## src/rtl/rv_core_mc.sv

```systemverilog
// Multi-cycle RV32I/RV64I integer core: FETCH -> EXEC (-> SHIFT x n) with one retire per instruction.
// Latency 2 cycles per instruction (2+n for shifts by n); fetch stalls indefinitely until IMEM_ACK.
module rv_core_mc #(
  parameter int              XLEN     = 32,
  parameter logic [XLEN-1:0] RESET_PC = '0,
  parameter int              NREGS    = 32
) (
  input  logic            CLOCK,
  input  logic            RESET,
  output logic            IMEM_REQ,
  output logic [XLEN-1:0] IMEM_ADDR,
  input  logic            IMEM_ACK,
  input  logic [31:0]     IMEM_DATA,
  output logic [XLEN-1:0] PC,
  output logic            RETIRE,
  output logic            TRAP,
  input  logic [4:0]      DBG_RADDR,
  output logic [XLEN-1:0] DBG_RDATA
);
  localparam int SW       = (XLEN == 64) ? 6 : 5;
  localparam int RIW      = (NREGS == 16) ? 4 : 5;
  localparam bit SMALL_RF = (NREGS == 16);

  localparam logic [6:0] OPC_LUI    = 7'b0110111;
  localparam logic [6:0] OPC_AUIPC  = 7'b0010111;
  localparam logic [6:0] OPC_JAL    = 7'b1101111;
  localparam logic [6:0] OPC_JALR   = 7'b1100111;
  localparam logic [6:0] OPC_BRANCH = 7'b1100011;
  localparam logic [6:0] OPC_OPIMM  = 7'b0010011;
  localparam logic [6:0] OPC_OP     = 7'b0110011;

  typedef enum logic [1:0] {S_FETCH, S_EXEC, S_SHIFT, S_HALT} state_t;
  typedef enum logic [1:0] {SH_LL, SH_RL, SH_RA} shkind_t;

  state_t          state;
  logic [XLEN-1:0] pc;
  logic [31:0]     ir;
  logic [XLEN-1:0] gpr [NREGS];
  logic [XLEN-1:0] sreg;
  logic [SW-1:0]   cnt;
  shkind_t         kind;

  logic [6:0]      opc, f7;
  logic [4:0]      rd, rs1, rs2;
  logic [2:0]      f3;
  logic [XLEN-1:0] i_imm, u_imm, b_imm, j_imm;
  logic [XLEN-1:0] rs1_v, rs2_v, op2, pc4, tgt, wr_val, sh_next;
  logic            illegal, wr_en, shift_go, take, use_rs1, use_rs2;
  logic [SW-1:0]   shamt;
  shkind_t         sh_kind;

  function automatic logic bad_idx(input logic [4:0] idx);
    return SMALL_RF && idx[4];
  endfunction

  assign opc = ir[6:0];
  assign rd  = ir[11:7];
  assign f3  = ir[14:12];
  assign rs1 = ir[19:15];
  assign rs2 = ir[24:20];
  assign f7  = ir[31:25];

  assign i_imm = XLEN'($signed(ir[31:20]));
  assign u_imm = XLEN'($signed({ir[31:12], 12'b0}));
  assign b_imm = XLEN'($signed({ir[31], ir[7], ir[30:25], ir[11:8], 1'b0}));
  assign j_imm = XLEN'($signed({ir[31], ir[19:12], ir[20], ir[30:21], 1'b0}));

  assign rs1_v = (rs1 == 5'd0 || bad_idx(rs1)) ? '0 : gpr[rs1[RIW-1:0]];
  assign rs2_v = (rs2 == 5'd0 || bad_idx(rs2)) ? '0 : gpr[rs2[RIW-1:0]];
  assign pc4   = pc + XLEN'(4);
  assign op2   = (opc == OPC_OP) ? rs2_v : i_imm;

  always_comb begin
    illegal  = 1'b0;
    wr_en    = 1'b0;
    wr_val   = '0;
    tgt      = pc4;
    shift_go = 1'b0;
    shamt    = '0;
    sh_kind  = SH_LL;
    take     = 1'b0;
    use_rs1  = 1'b0;
    use_rs2  = 1'b0;
    case (opc)
      OPC_LUI: begin
        wr_en  = 1'b1;
        wr_val = u_imm;
      end
      OPC_AUIPC: begin
        wr_en  = 1'b1;
        wr_val = pc + u_imm;
      end
      OPC_JAL: begin
        wr_en  = 1'b1;
        wr_val = pc4;
        tgt    = pc + j_imm;
      end
      OPC_JALR: begin
        use_rs1 = 1'b1;
        wr_en   = 1'b1;
        wr_val  = pc4;
        tgt     = (rs1_v + i_imm) & ~XLEN'(1);
        illegal = (f3 != 3'b000);
      end
      OPC_BRANCH: begin
        use_rs1 = 1'b1;
        use_rs2 = 1'b1;
        case (f3)
          3'b000:  take = (rs1_v == rs2_v);
          3'b001:  take = (rs1_v != rs2_v);
          3'b100:  take = ($signed(rs1_v) <  $signed(rs2_v));
          3'b101:  take = ($signed(rs1_v) >= $signed(rs2_v));
          3'b110:  take = (rs1_v <  rs2_v);
          3'b111:  take = (rs1_v >= rs2_v);
          default: illegal = 1'b1;
        endcase
        if (take) tgt = pc + b_imm;
      end
      OPC_OPIMM, OPC_OP: begin
        use_rs1 = 1'b1;
        use_rs2 = (opc == OPC_OP);
        wr_en   = 1'b1;
        if (opc == OPC_OP)
          illegal = (f7 != 7'h00 && f7 != 7'h20) ||
                    (f7 == 7'h20 && f3 != 3'b000 && f3 != 3'b101);
        case (f3)
          3'b000: wr_val = (opc == OPC_OP && f7[5]) ? rs1_v - op2 : rs1_v + op2;
          3'b010: wr_val = {{(XLEN-1){1'b0}}, $signed(rs1_v) < $signed(op2)};
          3'b011: wr_val = {{(XLEN-1){1'b0}}, rs1_v < op2};
          3'b100: wr_val = rs1_v ^ op2;
          3'b110: wr_val = rs1_v | op2;
          3'b111: wr_val = rs1_v & op2;
          default: begin
            shamt   = op2[SW-1:0];
            sh_kind = (f3 == 3'b001) ? SH_LL : (f7[5] ? SH_RA : SH_RL);
            // imm[5] is a shamt bit only on RV64; imm[10] only selects SRAI
            if (opc == OPC_OPIMM)
              illegal = ir[31] || (ir[29:26] != 4'd0) || ((XLEN == 32) && ir[25]) ||
                        (f3 == 3'b001 && ir[30]);
            if (shamt == '0) wr_val = rs1_v;
            else             shift_go = 1'b1;
          end
        endcase
      end
      default: illegal = 1'b1;
    endcase
    if (tgt[1]) illegal = 1'b1;
    if ((wr_en && bad_idx(rd)) || (use_rs1 && bad_idx(rs1)) || (use_rs2 && bad_idx(rs2)))
      illegal = 1'b1;
  end

  always_comb begin
    case (kind)
      SH_LL:   sh_next = sreg << 1;
      SH_RL:   sh_next = sreg >> 1;
      default: sh_next = {sreg[XLEN-1], sreg[XLEN-1:1]};
    endcase
  end

  always_ff @(posedge CLOCK or posedge RESET) begin
    if (RESET) begin
      state <= S_FETCH;
      pc    <= RESET_PC;
      ir    <= '0;
      sreg  <= '0;
      cnt   <= '0;
      kind  <= SH_LL;
      for (int i = 0; i < NREGS; i++) gpr[i] <= '0;
    end else begin
      case (state)
        S_FETCH: begin
          if (IMEM_ACK) begin
            ir    <= IMEM_DATA;
            state <= S_EXEC;
          end
        end
        S_EXEC: begin
          if (illegal) begin
            state <= S_HALT;
          end else if (shift_go) begin
            sreg  <= rs1_v;
            cnt   <= shamt;
            kind  <= sh_kind;
            state <= S_SHIFT;
          end else begin
            if (wr_en && rd != 5'd0) gpr[rd[RIW-1:0]] <= wr_val;
            pc    <= tgt;
            state <= S_FETCH;
          end
        end
        S_SHIFT: begin
          sreg <= sh_next;
          cnt  <= cnt - SW'(1);
          if (cnt == SW'(1)) begin
            if (rd != 5'd0) gpr[rd[RIW-1:0]] <= sh_next;
            pc    <= pc4;
            state <= S_FETCH;
          end
        end
        default: state <= S_HALT;
      endcase
    end
  end

  always_comb begin
    DBG_RDATA = '0;
    if (DBG_RADDR != 5'd0 && !bad_idx(DBG_RADDR)) DBG_RDATA = gpr[DBG_RADDR[RIW-1:0]];
  end

  assign IMEM_REQ  = (state == S_FETCH) && !RESET;
  assign IMEM_ADDR = pc;
  assign PC        = pc;
  assign TRAP      = (state == S_HALT);
  assign RETIRE    = (state == S_EXEC && !illegal && !shift_go) ||
                     (state == S_SHIFT && cnt == SW'(1));

endmodule

```

## config.mk

```make
export PLATFORM = ihp-sg13g2
export DESIGN_NAME = rv_core_mc
export DESIGN_NICKNAME = d
export VERILOG_FILES = /design/src/rtl/rv_core_mc.sv
export SDC_FILE = /design/constraint.sdc
export NUM_CORES = 2
export LEC_CHECK = 0
export BUFFER_PORTS_ARGS = -buffer_cell sg13g2_buf_1
export CAP_MARGIN = 25
export CORE_UTILIZATION = 43
export CTS_CLUSTER_DIAMETER = 150
export CTS_CLUSTER_SIZE = 5
export DETAILED_ROUTE_END_ITERATION = 7
export PLACE_DENSITY = 0.67
export SKIP_LAST_GASP = 1
export SLEW_MARGIN = 10
export SYNTH_ARGS = -nofsm -noshare
export SYNTH_HDL_FRONTEND = slang
export SYNTH_SLANG_ARGS = --single-unit
```

## constraint.sdc

```tcl
create_clock -name CLOCK -period 50.3 [get_ports CLOCK]
set_input_delay 2.515 -clock CLOCK [delete_from_list [all_inputs] [get_ports CLOCK]]
set_output_delay 2.515 -clock CLOCK [all_outputs]
set_load 0.005 [all_outputs]
```

# Word level (Yosys, flattened, before mapping)
# Index checks and enable logic that the tools add are counted.
[totals] ram_bits=0 elab_cells=202 n_memories=0 romBits=0 out_inout_bits=99 latchBits=0 ff_bits=1129
[op_classes] multipliers=0 magnitude_cmp=11 n_bitwise=8 n_addsub=8 muxes=63 div=0 reduce_logical=43 shift=0 n_eq_ne=31
[op_table] operator="1024-bit two-way mux" count=5
[op_table] operator="1024-bit bitwise mux" count=2
[op_table] operator="1024-bit one-hot mux with 2 select lines" count=1
[op_table] operator="32-bit two-way mux" count=19
[op_table] operator="32-bit binary-select mux with 5-bit select" count=3
[op_table] operator="32-bit one-hot mux with 2 select lines" count=3
[op_table] operator="32-bit one-hot mux with 6 select lines" count=1
[op_table] operator="32-bit adder" count=5
[op_table] operator="32-bit demux with 5-bit select" count=1
[op_table] operator="32-bit < comparator" count=4
[op_table] operator="32-bit one-hot mux with 4 select lines" count=1
[op_table] operator="32-bit one-hot mux with 3 select lines" count=1
[op_table] operator="32-bit greater-or-equal comparator" count=2
[op_table] operator="32-bit by 3-bit adder with 32-bit output (second input constant)" count=1
[op_table] operator="32-bit AND" count=1
[op_table] operator="32-bit equality test" count=1
[op_table] operator="32-bit != test" count=1
[op_table] operator="32-bit OR" count=1
[op_table] operator="32-bit subtractor" count=1
[op_table] operator="32-bit XOR" count=1
[op_table] operator="6-bit greater-or-equal comparator (second input constant)" count=4
[op_table] operator="5-bit inverter with 6-bit output" count=4
[op_table] operator="7-bit by 6-bit equality test with 1-bit output (second input constant)" count=3
[op_table] operator="7-bit equality test (second input constant)" count=3
[op_table] operator="other kinds (38)" count=95

# Longest topological paths before layout
[logic_depth] depth_word=15 depth_mapped=33 ltp_nobuf=19

# Worst setup path before layout
# OpenSTA, ideal clock, no wires.
[synth_timing] path_type="input to output" startpoint="input port DBG_RADDR[0]" endpoint="output port DBG_RDATA[23]" n_path_buf=3 stages=6 t_required_ps=47785 arrival_time_ps=3811 setup_slack_ps=43974 cell_sequence="buf_1 > buf_1 > buf_1 > mux4_1 > mux4_1 > mux2_1"
[synth_via] elab_chain_cells=5 elab_cells_between_ends=6 cone_classes="mux: 4; bitwise: 1; reduce/logical: 1"
[synth_lines] item="start, declared" line_no="17" text="input logic [4:0] DBG_RADDR,"
[synth_lines] item="5-bit inverter with 6-bit output (implied by the code)" line_no="207" text="if (DBG_RADDR != 5'd0 && !bad_idx(DBG_RADDR)) DBG_RDATA = gpr[DBG_RADDR[RIW-1:0]];"
[synth_lines] item="32-bit binary-select mux with 5-bit select" line_no="207"
[synth_lines] item="32-bit two-way mux (implied by the code) (2 in a row)" line_no="207"
[synth_lines] item="32-bit two-way mux (*)" line_no="207"
[synth_lines] item="end, declared" line_no="18" text="output logic [XLEN-1:0] DBG_RDATA"
# Mark *: on every way between the ends. The rest lies on a longest branch, timed or not. The select of a mux whose other input is x is not followed.

# Final worst setup path
[layout_timing] startpoint="register ir[20]" endpoint="register gpr[100] (netlist name)"
[layout_via] elab_chain_cells=15 elab_cells_between_ends=40 cone_classes="add/sub: 3; order compare: 4; eq/ne: 4; mux: 22; bitwise: 4; reduce/logical: 3"
[layout_lines] item="start, declared" line_no="37" text="logic [31:0] ir;"
[layout_lines] item="start signal, assigned" line_no="164" text="ir <= '0;"
[layout_lines] item="start signal, assigned" line_no="173" text="ir <= IMEM_DATA;"
[layout_lines] item="5-bit inverter with 6-bit output (implied by the code)" line_no="69" text="assign rs2_v = (rs2 == 5'd0 || bad_idx(rs2)) ? '0 : gpr[rs2[RIW-1:0]];"
[layout_lines] item="32-bit binary-select mux with 5-bit select" line_no="69"
[layout_lines] item="32-bit two-way mux (implied by the code) (2 in a row)" line_no="69"
[layout_lines] item="32-bit two-way mux" line_no="69"
[layout_lines] item="32-bit two-way mux" line_no="71" text="assign op2 = (opc == OPC_OP) ? rs2_v : i_imm;"
[layout_lines] item="32-bit adder, or another cell as far along" line_no="127" text="3'b000: wr_val = (opc == OPC_OP && f7[5]) ? rs1_v - op2 : rs1_v + op2;"
[layout_lines] item="32-bit two-way mux, on equally long branches" line_no="127, 140"
[layout_lines] item="32-bit one-hot mux with 6 select lines" line_no="126" text="case (f3)"
[layout_lines] item="32-bit one-hot mux with 4 select lines" line_no="84" text="case (opc)"
[layout_lines] item="1024-bit bitwise mux" line_no="186" text="if (wr_en && rd != 5'd0) gpr[rd[RIW-1:0]] <= wr_val;"
[layout_lines] item="1024-bit two-way mux" line_no="186"
[layout_lines] item="1024-bit two-way mux" line_no="180" text="end else if (shift_go) begin"
[layout_lines] item="1024-bit two-way mux" line_no="178" text="if (illegal) begin"
[layout_lines] item="1024-bit one-hot mux with 2 select lines" line_no="170" text="case (state)"
[layout_lines] item="end signal, assigned by index" line_no="186"
[layout_lines] item="end signal, assigned by index" line_no="195" text="if (rd != 5'd0) gpr[rd[RIW-1:0]] <= sh_next;"
[layout_lines] item="end, declared" line_no="38" text="logic [XLEN-1:0] gpr [NREGS];"
# Parallel ways exist; a longest one is shown, timed or not. The select of a mux whose other input is x is not followed.
# A chain may end at the register's enable or synchronous reset.

==> summary.md <==
| Metric | Value |
|---|---|
| Status | `complete, but fails checks` |
| Failing checks | `fanout limit` |
| Initial DRC Count | `6585` |
| Crit Path Class | `reg -> reg` |
| Buffers on Ports | `approximately 140` |
| # rows | `between 150 and 200` |
| H-tree Lvls | `5` |
| Hold Crit Class | `reg -> reg` |
| Finish-stage setup viols | `0` |
| CORE AREA | `between 300000 and 400000 µm²` |
| Sw Ratio | `0.1546` |
| Cell depth of the worst flop-to-flop path | `27` |
| GR Layer Usage Metal3 | `0.2249` |
| Max-fanout violation count | `1` |
| Avg WL per Cell | `approximately 56 µm` |
| Slew HR | `0.1807` |
| WHS | `a little over 300 ps` |
| Total global routing overflow | `0` |
| DIE AREA | `414500 µm²` |
| DRT Pass-1 Iters | `5` |
| Via/cell ratio | `roughly 8.7` |
| Share of layout cells above drive strength 1 | `0.04060` |
| Period utilization | `0.1754` |
| Tap cells | `0` |
| Switch Pwr | `about 0.00037 W` |
| Post-synth top area share | `0.3369` |
| Fin. max-slew vios | `0` |
| Initial Utilization | `0.4333` |
| Post-CTS setup buffer count | `0` |
| Fmax | `approximately 110 MHz` |
| Count leader, synth | `buf_1` |
| Prevailing post-synth register cell | `dfrbpq_1` |
| Total negative slack | `0 ps` |
| YS warnings | `1` |
| Avg Cell Area, Syn | `approximately 19 µm²` |
| Die W | `around 640 µm` |
| VDD IR max | `0.4056 mV` |
| Worst-skew pair later-pin latency | `around 470 ps` |
| Post-DP Area | `146800 µm²` |
| # IOs | `between 100 and 150` |
| Yosys reg bits | `approximately 1.1k` |
| Sequential power share | `0.496` |
| Critical Path RT | `approximately 51000 ps` |
| CP Capture Type | `flop` |
| Leak Pwr | `14120 nW` |
| Largest area contributor in the netlist | `dfrbpq_1` |
| Crit path launch type | `flop` |
| CTS Root Cell | `buf_16` |
| RSZ-0062 raised after global routing | `no` |
| Post-route ant nets | `0` |
| Hold Violations, Final | `0` |
| Final core occ | `0.4331` |
| Initial antenna violation count | `1` |
| Post-route DRC | `0` |
| # fillers | `around 21k` |
| Num Clock Sinks | `roughly 1.1k` |
| Total wire length | `about 440 mm` |
| Vias in the first global route | `~66k` |
| Nets | `7989` |
| Metal4 Track Usage GR | `0.01966` |
| Min Tclk post-route | `just under 9000 ps` |
| # hold bufs at CTS | `0` |
| Internal | `roughly 0.002 W` |
| Max cap viols | `0` |
| First-pass GRT wire length | `slightly above 600 mm` |
| Syn Inst Count | `between 8k and 9k` |
| GR Util All Layers | `0.1325` |
| Netlist Area Pre-Place | `approximately 160000 µm²` |
| Total power draw | `between 0.002 and 0.0025 W` |
| Clock Power Share | `0.480` |
| Seq/Total Area, Yosys | `0.3369` |
| Vias | `68.85k` |
| Combinational power share | `0.023` |
| Final Wtd Congestion | `0.5741` |
| Die height | `643.8 µm` |
| GRT Metal2 Usage | `0.2889` |
| Resize count post-CTS | `0` |
| Distinct cells, synth | `slightly above 40` |
| Ranking of synthesized cells by area | `dfrbpq_1 (34%), mux4_1 (17%), mux2_1 (16%)` |
| Pwr/cell area | `roughly 15 nW/µm²` |
| Design area | `approximately 160000 µm²` |
| Layout area overhead | `-0.05601%` |
| Worst hold stages | `1` |
| CTS max path bufs | `4` |
| Data arrival time of the critical path | `roughly 9200 ps` |
| TritonCTS Buffers | `270` |
| Post-synth top cells | `buf_1 (1491), mux2_1 (1428), dfrbpq_1 (1096)` |
| HPWL after detailed placement | `about 340 mm` |
| Largest net degree at the start of global routing | `17` |
| Worst-path fanout max | `8` |
| Clk pin slew, worst setup/hold paths | `around 20 ps` |
| CTS tree | `done` |
| Gr busiest metal | `Metal2` |
| Worst Tran Pin Value | `approximately 2100 ps` |
| Setup Skew | `33.44 ps` |
-- worst max-delay path, cell delays in order (launching register included) --
cell      delay, ps
dfrbpq_1        190
buf_1           270
buf_1           300
buf_1           210
buf_1           280
buf_1           280
buf_1           440
mux2_1          260
o21ai_1          90
nor4_1          100
nor4_1          800
xnor2_1         170
nor3_1          270
nand2_1         240
nor4_2          180
nand4_1         170
xnor2_1         130
nor3_1           80
nor3_2          280
a21oi_1         140
nand3b_1        300
and2_1          260
nor4_1         1320
buf_1           650
buf_1           350
buf_1           420
buf_1           290
mux2_1          210
-- final timing paths --
path | startpoint | endpoint | slack (ps)
min reg2reg | ir[24]$_DFFE_PP0P_ | ir[24]$_DFFE_PP0P_ | 310
max | ir[20]$_DFFE_PP0P_ | gpr[100]$_DFFE_PP0P_ | 41480
max reg2reg | ir[20]$_DFFE_PP0P_ | gpr[100]$_DFFE_PP0P_ | 41480
min in group asynchronous | RESET | ir[12]$_DFFE_PP0P_ | 2360
min | ir[24]$_DFFE_PP0P_ | ir[24]$_DFFE_PP0P_ | 310
max in group asynchronous | RESET | gpr[323]$_DFFE_PP0P_ | 45430
-- power groups by stage --
stage	clock network [W]	registers [W]	logic (W)
floorplan	0	0.00126	0.0000418
global placement	0	0.00119	0.0000540
detailed placement	0	0.00119	0.0000545
CTS	0.00112	0.00118	0.0000547
global route	0.00116	0.00118	0.0000571
finish	0.00114	0.00118	0.0000556
-- cell usage in the layout, fill, tap and decap left out --
master     Yosys  layout
nor3_1       123     123
inv_4          1       1
buf_16        31     273
antennanp      0       2
a21o_1        77      77
nand2b_1      86      86
or2_1         59      59
inv_1        130     132
and3_1        45      45
nor3_2         2       2
inv_2          8      10
nand2_2        5       5
buf_1       1491    1245
mux2_1      1428    1428
dfrbpq_1    1096    1096
a21oi_2        4       4
or3_1         20      20
xor2_1        42      42
and2_1       172     172
xnor2_1      200     200
a221oi_1     150     150
tielo          1       2
a21oi_1      272     272
and3_2         1       1
nand4_1       60      60
nand3_1      145     145
nor4_1        48      47
o21ai_1      383     383
and4_1        42      42
nor4_2        17      18
nand3b_1      21      21
buf_8        207       1
a21o_2         1       1
or4_1         20      20
a22oi_1      191     191
nor2_1       452     452
nor2b_1       61      61
nor2_2         7       7
mux4_1       716     716
nand2_1      345     345
-- logic make-up after synthesis --
family,count (synthesis),synth area share
compound gates,1078,0.07054
buf+inv,2251,0.1403
other cells,1,0.00004554
simple gates,1731,0.09637
flops,1096,0.3369
mux,2144,0.3338
xor+xnor,242,0.02204
-- state kept, by name (all words and copies together) (netlist names) --
signal	flops
IMEM_ADDR	31
cnt	5
gpr	992
ir	32
kind	2
sreg	32
state	2
-- metal layers --
| layer | routed length, µm | vias to the layer above |
|---|---|---|
| Metal4 | 41890 | 186 |
| Metal1 | - | 30210 |
| Metal2 | 189900 | 34060 |
| Metal3 | 208400 | 4396 |
| Metal5 | 3205 | - |
-- cell type report --
type                            count  area (µm²)  area share
Sequential cell                  1096       53690      0.3371
Inverter                          139       776.6    0.004875
Antenna cell                        2       10.89  0.00006835
Tie cell                            2       14.52  0.00009113
Multi-Input combinational cell   5195       83320      0.5231
Clock buffer                      274       12410     0.07789
Timing Repair Buffer             1245        9036     0.05673
Clock inverter                      4       25.40   0.0001595
-- through the flow --
stage,setup slack [ps],instances
2_1_floorplan,29230,8544
3_3_place_gp,41910,7677
3_5_place_dp,41850,7677
4_1_cts,41720,7955
5_1_grt,41340,7955
6_report,41480,7957
Note: power is estimated with default switching activity, not from simulation.
